## config.mk

```make
export PLATFORM = ihp-sg13g2
export DESIGN_NAME = toggle_arbiter
export DESIGN_NICKNAME = d
export VERILOG_FILES = /design/src/rtl/toggle_arb_pkg.sv /design/src/rtl/t_ff.sv /design/src/rtl/toggle_arbiter.sv
export SDC_FILE = /design/constraint.sdc
export NUM_CORES = 1
export LEC_CHECK = 0
export BUFFER_PORTS_ARGS = -buffer_cell sg13g2_buf_2
export CAP_MARGIN = 10
export CORE_AREA = 35 35 104 107
export DETAILED_ROUTE_END_ITERATION = 7
export DIE_AREA = 0 0 139 142
export GPL_TIMING_DRIVEN = 0
export PLACE_DENSITY = 0.76
export SYNTH_ARGS = -nofsm -noshare
export SYNTH_HDL_FRONTEND = slang
export SYNTH_SLANG_ARGS = --single-unit
```

## constraint.sdc

```tcl
create_clock -name clk -period 1.13 [get_ports clk]
set_input_delay 0.0565 -clock clk [delete_from_list [all_inputs] [get_ports clk]]
set_output_delay 0.0565 -clock clk [all_outputs]
set_load 0.02 [all_outputs]
```

## src/rtl/toggle_arb_pkg.sv

```systemverilog
// Shared definitions for the toggle arbiter: default sizing and FSM state encoding.
package toggle_arb_pkg;

    localparam int N_REQ_DEFAULT = 4;
    localparam int CNT_W_DEFAULT = 8;

    typedef enum logic [1:0] {
        S_IDLE   = 2'd0,
        S_GRANT  = 2'd1,
        S_TOGGLE = 2'd2,
        S_ACK    = 2'd3
    } arb_state_e;

endpackage

```

## src/rtl/t_ff.sv

```systemverilog
// Shared T flip-flop; inverts Q on every rising edge where T is high.
module t_ff (
    input  logic clk,
    input  logic rst,
    input  logic T,
    output logic Q
);

    logic q_q;

    always_ff @(posedge clk) begin
        if (rst) begin
            q_q <= 1'b0;
        end else if (T) begin
            q_q <= ~q_q;
        end
    end

    assign Q = q_q;

endmodule

```

## src/rtl/toggle_arbiter.sv

```systemverilog
// Round-robin arbiter granting one requester at a time a single toggle of a shared T flip-flop.
//   state    | meaning
//   S_IDLE   | waiting; picks a round-robin winner when en=1 and any req is high
//   S_GRANT  | gnt held; winner may still withdraw before anything happens
//   S_TOGGLE | t_out pulsed into the shared flip-flop, gnt held
//   S_ACK    | one-cycle ack to the winner; winner becomes lowest priority
module toggle_arbiter
    import toggle_arb_pkg::*;
#(
    parameter int N_REQ = N_REQ_DEFAULT,
    parameter int CNT_W = CNT_W_DEFAULT
) (
    input  logic             clk,
    input  logic             rst,
    input  logic             en,
    input  logic [N_REQ-1:0] req,
    output logic [N_REQ-1:0] gnt,
    output logic [N_REQ-1:0] ack,
    output logic             t_out,
    output logic             q,
    output logic             busy,
    output logic [CNT_W-1:0] toggle_cnt
);

    localparam int IDX_W = (N_REQ > 1) ? $clog2(N_REQ) : 1;
    localparam logic [IDX_W-1:0] LAST_IDX = IDX_W'(N_REQ - 1);

    arb_state_e       state_q;
    logic [IDX_W-1:0] last_winner_q;
    logic [IDX_W-1:0] winner_q;
    logic [IDX_W-1:0] winner_d;
    logic             pick_valid;
    logic [N_REQ-1:0] winner_oh;
    logic [N_REQ-1:0] gnt_q;
    logic [N_REQ-1:0] ack_q;
    logic             t_out_q;
    logic [CNT_W-1:0] cnt_q;

    // Search starts one past the previous winner so every requester is reached within N_REQ picks.
    always_comb begin
        int               cand;
        logic [IDX_W-1:0] cand_idx;
        cand       = 0;
        cand_idx   = '0;
        winner_d   = '0;
        pick_valid = 1'b0;
        for (int i = 1; i <= N_REQ; i++) begin
            cand     = (int'(last_winner_q) + i) % N_REQ;
            cand_idx = IDX_W'(cand);
            if (!pick_valid && req[cand_idx]) begin
                pick_valid = 1'b1;
                winner_d   = cand_idx;
            end
        end
    end

    always_comb begin
        winner_oh           = '0;
        winner_oh[winner_d] = 1'b1;
    end

    always_ff @(posedge clk) begin
        if (rst) begin
            state_q       <= S_IDLE;
            gnt_q         <= '0;
            ack_q         <= '0;
            t_out_q       <= 1'b0;
            cnt_q         <= '0;
            winner_q      <= LAST_IDX;
            last_winner_q <= LAST_IDX;
        end else begin
            case (state_q)
                S_IDLE: begin
                    ack_q <= '0;
                    if (en && pick_valid) begin
                        winner_q <= winner_d;
                        gnt_q    <= winner_oh;
                        state_q  <= S_GRANT;
                    end
                end
                S_GRANT: begin
                    if (req[winner_q]) begin
                        t_out_q <= 1'b1;
                        state_q <= S_TOGGLE;
                    end else begin
                        gnt_q   <= '0;
                        state_q <= S_IDLE;
                    end
                end
                S_TOGGLE: begin
                    t_out_q <= 1'b0;
                    cnt_q   <= cnt_q + CNT_W'(1);
                    ack_q   <= gnt_q;
                    gnt_q   <= '0;
                    state_q <= S_ACK;
                end
                S_ACK: begin
                    ack_q         <= '0;
                    last_winner_q <= winner_q;
                    state_q       <= S_IDLE;
                end
                default: begin
                    gnt_q   <= '0;
                    ack_q   <= '0;
                    t_out_q <= 1'b0;
                    state_q <= S_IDLE;
                end
            endcase
        end
    end

    t_ff u_t_ff (
        .clk (clk),
        .rst (rst),
        .T   (t_out_q),
        .Q   (q)
    );

    assign gnt        = gnt_q;
    assign ack        = ack_q;
    assign t_out      = t_out_q;
    assign busy       = (state_q != S_IDLE);
    assign toggle_cnt = cnt_q;

    a_onehot: assert property (@(posedge clk) disable iff (rst)
        $onehot0(gnt_q) && $onehot0(ack_q) && !((|gnt_q) && (|ack_q)));

    a_tout_toggle: assert property (@(posedge clk) disable iff (rst)
        t_out_q |-> (state_q == S_TOGGLE));

endmodule

```

## After elaboration in Yosys (flattened, before gate mapping)

Cells that the tools add are included.

| storage, ports and cells | value |
|---|---|
| register bits | 24 |
| input bits | 7 |
| output and inout bits | 19 |

| cells by class | value |
|---|---|
| $add $sub $neg | 5 |
| magnitude comparators | 7 |
| eq/ne operators | 6 |
| mux-type cells | 29 |
| bitwise operators | 1 |
| reduce and logical (&&, ||, !) cells | 17 |

Operator list:

| operator | number |
|---|---|
| $lt A2 B3 Y1 const B | 6 |
| $mux W2 | 6 |
| $pmux W4 S3 | 1 |
| $mux W1 | 11 |
| $bmux W1 S2 | 5 |
| $add A8 B1 Y8 const B | 1 |
| $mux W4 | 2 |
| $pmux W2 S4 | 1 |
| $pmux W4 S2 | 1 |
| $ne A2 B2 Y1 const B | 3 |
| $reduce_bool A2 Y1 | 3 |
| $logic_and A1 B1 Y1 | 5 |
| $add A2 B1 Y2 const B | 2 |
| $add A2 B2 Y2 const B | 2 |
| $eq A2 B2 Y1 const B | 2 |
| $reduce_and A2 Y1 | 2 |
| $logic_not A1 Y1 | 3 |
| $reduce_and A3 Y1 | 1 |
| $reduce_bool A3 Y1 | 1 |
| $demux W1 S2 | 1 |
| $eq A2 B1 Y1 const B | 1 |
| $ge A2 B1 Y1 const B | 1 |
| $logic_not A2 Y1 | 1 |
| $pmux W1 S2 | 1 |
| 2 further kinds | 2 |

## Logic depth before layout (Yosys ltp)

Gate-level depths: netlist (run 1).

| depth | value |
|---|---|
| depth after elaboration | 19 |
| mapped depth | 5 |
| gate-level depth less buffers | 5 |

## Hierarchy

From an unflattened synthesis (run 1), not the netlist that was laid out.

| second synthesis, totals | value |
|---|---|
| cells, all modules | 134 |
| area, all modules | 2,298.7 um^2 |

Modules (own cells, without submodules):

| module | instances | cells an instance | area each (um^2) | seq. area each (um^2) |
|---|---|---|---|---|
| toggle_arbiter | 1 | 130 | 2,220.6 | 1,126.7 |
| t_ff | 1 | 4 | 78.0 | 49.0 |

## Worst setup path before layout (run 1)

Ideal clock, no wire load.

| timing | value |
|---|---|
| kind | flip-flop to flip-flop |
| start point | register cnt_q[0] (netlist: toggle_cnt[0]) |
| end point | register cnt_q[7] (netlist: toggle_cnt[7]) |
| library setup time | 0.118 ns |
| arrival time | 0.850 ns |
| data required time | 1.012 ns |
| setup slack | 0.162 ns |
| stages on the path, launching flop included | 5 |
| path buffers | 0 |
| clock period less this slack | 0.968 ns |
| cell sequence | dfrbpq_1 > nand3b_1 > nor4_2 > nand2_1 > mux2_1 |

| on the way | value |
|---|---|
| longest elaborated chain between the ends | 1 |

RTL lines:

| element | line | source |
|---|---|---|
| from (decl) | toggle_arbiter.sv:37 | `logic [CNT_W-1:0] cnt_q;` |
| from (signal assigned) | toggle_arbiter.sv:92 | `cnt_q <= cnt_q + CNT_W'(1);` |
| $add A8 B1 Y8 | toggle_arbiter.sv:92 |  |

No other way between the ends.
A chain may end at the register's enable or synchronous reset.

## Worst setup path in the final report (run 1)

| timing | value |
|---|---|
| start point | register state_q[0] |
| end point | register cnt_q[7] (netlist: toggle_cnt[7]) |

| on the way | value |
|---|---|
| longest elaborated chain between the ends | 1 |

RTL lines:

| element | line | source |
|---|---|---|
| from (decl) | toggle_arbiter.sv:28 | `arb_state_e state_q;` |
| from (signal assigned) | toggle_arbiter.sv:64 | `state_q <= S_IDLE;` |
| from (signal assigned) | toggle_arbiter.sv:78 | `state_q <= S_GRANT;` |
| from (signal assigned) | toggle_arbiter.sv:84 | `state_q <= S_TOGGLE;` |
| $eq A2 B2 Y1 | toggle_arbiter.sv:72 | `case (state_q)` |

No other way between the ends.

==> impl_metrics.env, run 1 <==
export IMPL_p_clk_frac=0.163
export IMPL_synth_ff_latch_count=24
export IMPL_overflow=0
export IMPL_fanout_violations=0
export IMPL_p_int_mw=1.303
export IMPL_min_period_ns=1.020
export IMPL_coreArea_um2=4670
export IMPL_r2r_start="state_q[0]"
export IMPL_place_hpwl_um=3515
export IMPL_clk_pin_slew_ns=0.06
export IMPL_reg2reg_depth=4
export IMPL_cap_violations=0
export IMPL_die_y_um=142
export IMPL_rsz0062_at_grt="false"
export IMPL_critPathRequiredTime_ns=1.22
export IMPL_clk_latency_ns=0.20
export IMPL_ys_types=28
export IMPL_cts_tree="built"
export IMPL_reg2reg_slack_ns=0.11
export IMPL_drtIter0Drc=33
export IMPL_via_per_inst=5.470
export IMPL_yosys_area_top_type="dfrbpq_1"
export IMPL_grt_usage=0.03014
export IMPL_die_w_um=139
export IMPL_peakVddDrop_mv=5.893
export IMPL_die_area_um2=19740
export IMPL_nFillCells=272
export IMPL_ys_seq_area_frac=0.5256
export IMPL_outcome="complete, no violations"
export IMPL_min_period_over_period=0.9028
export IMPL_timing_rr_end="toggle_cnt[7]"
export IMPL_grt_max_degree=9
export IMPL_post_route_cells_drive_above_1_share=0.1838
export IMPL_grt_first_pass_wirelength_um=6458
export IMPL_utilization=0.5812
export IMPL_start_util=0.4790
export IMPL_min_from="en"
export IMPL_tap_cells=0
export IMPL_netlist_area_leader_share=0.5256
export IMPL_cts_made_buffers=5
export IMPL_start_kind="flop"
export IMPL_power_density_nw_per_um2=579.2
export IMPL_rows=18
export IMPL_final_max_slew_viol_count=0
export IMPL_critPathArrivalTime_ns=1.11
export IMPL_seq_power_share=0.748
export IMPL_clockBufferDepth=2
export IMPL_cts_sinks=24
export IMPL_vias=1012
export IMPL_drc_errors=0
export IMPL_p_comb_frac=0.089
export IMPL_route_antenna_remaining_nets=0
export IMPL_max_freq_mhz=980.2
export IMPL_grt_pass1_vias=974
export IMPL_yosys_warnings=1
export IMPL_setup_viol=0
export IMPL_synth_cells=128
export IMPL_setup_ws_ns=0.1099
export IMPL_area_growth_pct=21.33
export IMPL_hold_class="in2reg"
export IMPL_worst_hold_path_endpoint="winner_q[1]"
export IMPL_htreeDepth=2
export IMPL_pre_cts_slack_ns=-0.006228
export IMPL_final_setup_tns_ns=0
export IMPL_diodes=0
export IMPL_endpoint_kind="flop"
export IMPL_min_path_cells=3
export IMPL_p_leak_nw=130.2
export IMPL_port_buffers=24
export IMPL_antenna_found_initial=0
export IMPL_worstMarginPinSlew_ns=0.2536
export IMPL_synth_ff_type="dfrbpq_1"
export IMPL_p_sw_frac=0.1713
export IMPL_fin_skew_ns=0.006538
export IMPL_hold_viol=0
export IMPL_drt_pass1_iter_count=4
export IMPL_synth_area_um2=2237
export IMPL_relSlewSlack=0.8989
export IMPL_cts_root_buf="buf_2"
export IMPL_worstSetupPathType="reg2reg"
export IMPL_syn_avg_cell_area_um2=17.48
export IMPL_synth_area_leaders="dfrbpq_1 (53%), nor2_1 (5.5%), a21o_1 (4.0%)"
export IMPL_ios=26
export IMPL_cp_max_fo=8
export IMPL_wl_per_cell_um=23.41
export IMPL_switchingPower_uw=269.3
export IMPL_layout_nets=194
export IMPL_wl_um=4330
export IMPL_place_congestion=0.4764
-- repair_timing --
| action | 4_1_cts | 5_1_grt |
|---|---|---|
| hold buffers | 0 | 0 |
| resized for setup | 0 | 1 |
| setup endpoints to repair | 0 | 4 |
| setup buffers | 0 | 2 |
-- area by class of cell --
| cell class | count | area (um2) | share of cell area |
|---|---|---|---|
| multi-input combinational | 92 | 999.7 | 0.3683 |
| buffer | 3 | 21.77 | 0.008021 |
| timing repair buffer | 29 | 254.0 | 0.09358 |
| tie | 24 | 174.2 | 0.06417 |
| clock buffer | 5 | 45.36 | 0.01671 |
| sequential | 24 | 1176 | 0.4332 |
| inverter | 8 | 43.55 | 0.01604 |
-- through the flow --
stage / instances / power [mW] / area (um2) / hold slack [ns]
3_3_place_gp: 175 / 1.329 / 2622 / 0.2909
6_report: 185 / 1.572 / 2714 / 0.06908
3_5_place_dp: 178 / 1.335 / 2644 / 0.2828
2_1_floorplan: 151 / 1.285 / 2404 / 0.1797
5_1_grt: 185 / 1.623 / 2714 / 0.06550
4_1_cts: 183 / 1.580 / 2689 / 0.06197
-- per-layer routing --
metal,part of all wire,track usage,wire [um]
Metal5,0,0,0
Metal4,0.016,0,68
Metal2,0.58,0.07936,2532
Metal3,0.40,0.04514,1728
-- kinds of logic after synthesis --
family | after synthesis | share of synthesized area
xor gates and xnor gates | 8 | 0.05191
muxes | 4 | 0.04137
and+or+nand+nor | 53 | 0.2206
other | 1 | 0.003244
AOI/OAI and AO/OA | 27 | 0.1281
buffers and inverters | 11 | 0.02920
DFF | 24 | 0.5256
-- power by group through the flow --
stage | Clock, mW | Sequential, mW | Combinational, mW
2_1_floorplan | 0 | 1.20 | 0.0827
3_3_place_gp | 0 | 1.20 | 0.131
3_5_place_dp | 0 | 1.20 | 0.137
4_1_cts | 0.266 | 1.18 | 0.139
5_1_grt | 0.291 | 1.18 | 0.156
6_report | 0.257 | 1.18 | 0.139
-- layout by cell type (no fill, tap or decap) --
cell      instances
mux4_1            1
a22oi_1           6
a221oi_1          1
dfrbpq_1         24
nor2_2            1
xor2_1            2
and2_1            2
inv_1             8
a21o_1            7
or4_1             1
buf_1             8
nor2b_2           1
nand2b_1          5
tiehi            24
nand2_1           7
nor4_2            3
nor2b_1           3
a21oi_1           4
mux2_1            3
nand4_1           1
or2_1             3
nor4_1            1
nor3_1            1
nor2_1           17
xnor2_1           6
buf_2            29
nand3_1           3
o21ai_1           9
nand3b_1          4
-- synthesized netlist by cell type (3+ instances only) --
library cell / count
buf_1: 3
nor2b_1: 3
a21oi_1: 4
nand2b_1: 5
or2_1: 3
nor2_1: 17
mux2_1: 3
xnor2_1: 6
a22oi_1: 6
nand2_1: 7
nand3b_1: 4
inv_1: 8
nand3_1: 3
o21ai_1: 9
dfrbpq_1: 24
a21o_1: 7
-- flip-flops by register name, summed over array words and instances (netlist names) --
signal         count
state_q            2
ack                4
t_out              1
winner_q           2
u_t_ff.Q           1
toggle_cnt         8
last_winner_q      2
gnt                4
-- critical path, stage by stage, from the launching register on --
cell and delay, ns:
dfrbpq_1 0.26, nand3b_1 0.21, nor4_2 0.20, nand2_1 0.10, mux2_1 0.15
-- how the worst max path moves through the flow --
stage | slack [ns] | to | startpoint
detailed placement | -0.006 | u_t_ff.Q | rst
floorplan | 0.16 | toggle_cnt[7] | toggle_cnt[0]
global route | 0.02 | toggle_cnt[7] | state_q[0]
global placement | 0.07 | toggle_cnt[7] | state_q[0]
finish | 0.11 | toggle_cnt[7] | state_q[0]
CTS | 0.01 | toggle_cnt[7] | state_q[0]
Power figures use the tool's default switching activity.
==> inputs of run 2 (changes only) <==
--- a/config.mk
+++ b/config.mk
@@ -14,2 +14,3 @@
 export PLACE_DENSITY = 0.76
+export SKIP_LAST_GASP = 1
 export SYNTH_ARGS = -nofsm -noshare
--- a/constraint.sdc
+++ b/constraint.sdc
@@ -3,2 +3,2 @@
 set_output_delay 0.0565 -clock clk [all_outputs]
-set_load 0.02 [all_outputs]
+set_load 0.1 [all_outputs]
==> run 2 against run 1 <==
Compared with the run above: core utilization increased by 0.23 points; critical path type unchanged; highest routed layer unchanged; critical endpoint is now toggle_cnt[5]; largest power group unchanged; global-route usage increased by 0.13 points; maximum frequency decreased by 1.8%.
==> impl_metrics.env, run 2 (synthesis results as in run 1) <==
export IMPL_cts_tree="built"
export IMPL_coreArea_um2=4670
export IMPL_worstMarginPinSlew_ns=0.2468
export IMPL_worstSetupPathType="reg2reg"
export IMPL_drt_pass1_iter_count=4
export IMPL_outcome="complete, no violations"
export IMPL_ios=26
export IMPL_dp_cells=178
export IMPL_nFillCells=276
export IMPL_grt_pass1_vias=982
export IMPL_cp_top_family="simple AND/OR/NAND/NOR gates"
export IMPL_whs_ns=0.06706
export IMPL_drc_errors=0
export IMPL_cts_made_buffers=5
export IMPL_cp_max_fo=8
export IMPL_cts_resized_gates=0
export IMPL_setup_viol=0
export IMPL_rows=18
export IMPL_overflow=0
export IMPL_cap_violations=0
export IMPL_path_cells="nand3b_1 > buf_1 > nor4_1 > xnor2_1 > nor2_1"
export IMPL_power_density_nw_per_um2=613.3
export IMPL_peakVddDrop_mv=2.776
export IMPL_diodes=0
export IMPL_die_w_um=139
export IMPL_start_util=0.4790
export IMPL_clockBufferDepth=2
export IMPL_endpoint_kind="flop"
export IMPL_vias=997
export IMPL_critical_path_max_stage_delay_ns=0.26
export IMPL_cp_slowest_cell="dfrbpq_1"
export IMPL_grt_first_pass_wirelength_um=6739
export IMPL_layout_nets=193
export IMPL_seqCellArea_um2=1181
export IMPL_pre_cts_slack_ns=-0.03049
export IMPL_die_area_um2=19740
export IMPL_final_setup_tns_ns=0
export IMPL_clk_latency_ns=0.21
export IMPL_area_growth_pct=21.82
export IMPL_fin_skew_ns=0.007244
export IMPL_largest_reg_flops=8
export IMPL_p_leak_nw=129.0
export IMPL_die_y_um=142
export IMPL_setup_ws_ns=0.09104
export IMPL_drtIter0Drc=53
export IMPL_final_max_slew_viol_count=0
export IMPL_hold_viol=0
export IMPL_via_per_inst=5.332
export IMPL_tap_cells=0
export IMPL_fanout_violations=0
export IMPL_grt_max_degree=9
export IMPL_post_route_cells_drive_above_1_share=0.1979
export IMPL_final_cell_mix="buf_2 (29), tiehi (24), dfrbpq_1 (21), nor2_1 (17), buf_1 (10)"
export IMPL_critPathArrivalTime_ns=1.13
export IMPL_htreeDepth=2
export IMPL_wl_per_cell_um=23.93
export IMPL_clk_pin_slew_ns=0.07
export IMPL_cts_root_buf="buf_2"
export IMPL_port_buffers=24
export IMPL_cts_setup_buffers=1
export IMPL_start_kind="flop"
export IMPL_max_freq_mhz=962.5
export IMPL_layout_cells_non_filler=187
export IMPL_min_period_ns=1.039
export IMPL_min_period_over_period=0.9194
export IMPL_crit_buf_inv=1
export IMPL_hold_class="in2reg"
export IMPL_grt_usage=0.03149
export IMPL_critPathRequiredTime_ns=1.23
export IMPL_relSlewSlack=0.9016
export IMPL_place_hpwl_um=3662
export IMPL_cts_sinks=24
export IMPL_layout_commonest_cell="buf_2"
export IMPL_place_congestion=0.4739
export IMPL_antenna_found_initial=0
export IMPL_rsz0062_at_grt="false"
export IMPL_hold_buffers=0
export IMPL_multi_input_area_um2=988.8
export IMPL_wl_um=4475
export IMPL_route_antenna_remaining_nets=0
==> run 2: through the flow <==
step	total power, mW	area (um2)	utilization
2_1_floorplan	1.342	2411	-
4_1_cts	1.680	2725	0.5835
5_1_grt	1.721	2725	0.5835
3_5_place_dp	1.393	2651	0.5676
3_3_place_gp	1.387	2629	0.5629
6_report	1.671	2725	0.5835
==> run 2: final cells by class <==
cell class              count  area share
plain buffers               3    0.007989
clock buffers               8     0.02463
flip-flops and latches     24      0.4334
inverters                   8     0.01664
repair buffers             28     0.09055
tie cells                  24     0.06391
multi-input cells          92      0.3628
==> run 2: worst paths after layout <==
path	from	endpoint	slack (ns)	depth (start not counted)
max	state_q[0]	toggle_cnt[5]	0.09	5
min	en	winner_q[0]	0.07	3
max reg2reg	state_q[0]	toggle_cnt[5]	0.09	5
min reg2reg	ack[0]	ack[0]	0.32	2
==> run 2: worst register-to-register path: stages, from the launching register on <==
cell      delay (ns)
dfrbpq_1        0.26
nand3b_1        0.18
buf_1           0.14
nor4_1          0.15
xnor2_1         0.13
nor2_1          0.05
==> run 2: layer usage <==
metal   up-vias  global-route usage  routed length, um
Metal4        0                   0                 71
Metal3       18             0.04673               1737
Metal5        -                   0                  0
Metal2      426             0.08347               2666
Metal1      553                   -                  -
==> run 2: report_power, final <==
part	switching [mW]	internal [mW]
logic	0.138	0.0566
clock network	0.182	0.118
registers	0.0191	1.16
==> inputs of run 3 (changes only) <==
Settings changed: CORE_AREA 35 35 104 107 to 35 35 108 104, DIE_AREA 0 0 139 142 to 0 0 143 139, PLACE_DENSITY 0.76 to 0.75, SLEW_MARGIN set to 15.
==> run 3 against run 2 <==
Compared with the run above: sequential share of layout area fell by 1.1 points; largest power group unchanged; core utilization rose by 1.2 points; die area rose by 0.70%.
==> impl_metrics.env, run 3 (synthesis results as in run 1) <==
export IMPL_wl_um=4374
export IMPL_max_freq_mhz=996.4
export IMPL_start_kind="flop"
export IMPL_port_buffers=24
export IMPL_clockBufferDepth=2
export IMPL_hold_viol=0
export IMPL_endpoint_kind="flop"
export IMPL_p_comb_frac=0.113
export IMPL_die_w_um=143
export IMPL_place_congestion=0.4971
export IMPL_wl_per_cell_um=23.02
export IMPL_layout_commonest_cell="buf_2"
export IMPL_p_sw_frac=0.1930
export IMPL_clk_latency_ns=0.19
export IMPL_hold_buffers=0
export IMPL_whs_ns=0.08707
export IMPL_p_clk_frac=0.213
export IMPL_final_cell_mix="buf_2 (25), tiehi (24), dfrbpq_1 (21), nor2_1 (17), buf_1 (11)"
export IMPL_drtIter0Drc=26
export IMPL_fanout_violations=0
export IMPL_die_area_um2=19880
export IMPL_reg2reg_slack_ns=0.13
export IMPL_critPathArrivalTime_ns=1.08
export IMPL_ios=26
export IMPL_wl_metal2_um=2423
export IMPL_cp_slowest_cell="dfrbpq_1"
export IMPL_route_antenna_remaining_nets=0
export IMPL_pre_cts_slack_ns=0.03902
export IMPL_final_setup_tns_ns=0
export IMPL_worstSetupPathType="reg2reg"
export IMPL_setup_viol=0
export IMPL_p_int_mw=1.417
export IMPL_diodes=0
export IMPL_drc_errors=0
export IMPL_top_layer_used="Metal4"
export IMPL_wl_metal4_um=52
export IMPL_r2r_start="state_q[0]"
export IMPL_min_path_cells=3
export IMPL_place_hpwl_um=3594
export IMPL_wl_metal3_um=1899
export IMPL_switchingPower_uw=339.0
export IMPL_worstMarginPinSlew_ns=0.2519
export IMPL_via_per_inst=5.300
export IMPL_worst_hold_path_endpoint="winner_q[0]"
export IMPL_grt_max_degree=9
export IMPL_crit_buf_inv=1
export IMPL_min_period_ns=1.004
export IMPL_outcome="complete, no violations"
export IMPL_peakVddDrop_mv=2.574
export IMPL_tap_cells=0
export IMPL_cts_root_buf="buf_4"
export IMPL_area_growth_pct=24.90
export IMPL_cp_max_fo=8
export IMPL_layout_nets=196
export IMPL_p_leak_nw=129.7
export IMPL_critical_path_max_stage_delay_ns=0.25
export IMPL_rows=17
export IMPL_cap_violations=0
export IMPL_antenna_found_initial=0
export IMPL_hold_class="in2reg"
export IMPL_cts_sinks=24
export IMPL_drt_pass1_iter_count=4
export IMPL_final_max_slew_viol_count=0
export IMPL_start_util=0.4772
export IMPL_setup_ws_ns=0.1264
export IMPL_timing_rr_end="toggle_cnt[7]"
export IMPL_die_y_um=139
export IMPL_critPathRequiredTime_ns=1.20
export IMPL_path_cells="nand3b_1 > buf_4 > nor4_2 > nand2_1 > mux2_1"
export IMPL_cts_tree="built"
export IMPL_utilization=0.5960
export IMPL_grt_usage=0.03040
export IMPL_largest_reg_flops=8
export IMPL_overflow=0
export IMPL_grt_first_pass_wirelength_um=6724
export IMPL_reg2reg_depth=5
export IMPL_post_route_cells_drive_above_1_share=0.2105
export IMPL_rsz0062_at_grt="false"
export IMPL_seq_power_share=0.674
export IMPL_clk_pin_slew_ns=0.05
export IMPL_coreArea_um2=4688
export IMPL_cts_made_buffers=5
export IMPL_grt_pass1_vias=1031
export IMPL_power_density_nw_per_um2=628.6
export IMPL_relSlewSlack=0.8996
export IMPL_min_from="en"
export IMPL_min_period_over_period=0.8882
export IMPL_vias=1007
export IMPL_fin_skew_ns=0.004511
export IMPL_htreeDepth=2
export IMPL_cp_top_family="simple AND/OR/NAND/NOR gates"
[run 3: metrics by stage]
stage          std cells  power, mW  area, um2
2_1_floorplan        151      1.342       2411
3_3_place_gp         175      1.386       2629
3_5_place_dp         178      1.393       2651
4_1_cts              186      1.770       2745
5_1_grt              190      1.828       2794
6_report             190      1.756       2794
[run 3: power by group through the flow]
stage	sequential, mW	clock (mW)	combinational (mW)
final	1.18	0.375	0.198
after floorplan	1.25	0	0.0958
after CTS	1.18	0.392	0.194
after global placement	1.20	0	0.188
after global routing	1.19	0.429	0.214
after detailed placement	1.20	0	0.194
[run 3: cell type report]
class | count | area, um2
tie cells | 24 | 174.2
clock buffers | 8 | 94.35
inverters | 8 | 45.36
multi-input cells | 92 | 999.7
flip-flops and latches | 24 | 1181
repair buffers | 31 | 277.6
fillers | 256 | 1894
plain buffers | 3 | 21.77
[run 3: routing by layer]
metal | up-vias | GRT usage
Metal5 | - | 0
Metal4 | 0 | 0
Metal3 | 8 | 0.04777
Metal2 | 434 | 0.07636
Metal1 | 565 | -
[run 3: timing repair]
| action | in CTS | in global routing |
|---|---|---|
| setup endpoints to repair | 0 | 4 |
| setup buffers | 0 | 4 |
| resized for setup | 0 | 1 |
[run 3: worst max-delay path by stage]
| stage | from | end | slack [ns] | cells after the start |
|---|---|---|---|---|
| finish | state_q[0] | toggle_cnt[7] | 0.13 | 5 |
| global route | state_q[0] | toggle_cnt[7] | 0.04 | 5 |
| floorplan | toggle_cnt[3] | toggle_cnt[7] | -0.01 | 4 |
| CTS | state_q[1] | toggle_cnt[7] | 0.004 | 4 |
| detailed placement | state_q[1] | toggle_cnt[7] | 0.04 | 4 |
| global placement | state_q[0] | toggle_cnt[7] | 0.06 | 4 |
[run 3: worst register-to-register path: cells and delay by family, from the launching register on]
family	cells	stage delay, ns
simple gates	3	0.39
flops	1	0.25
mux	1	0.14
buf+inv	1	0.10
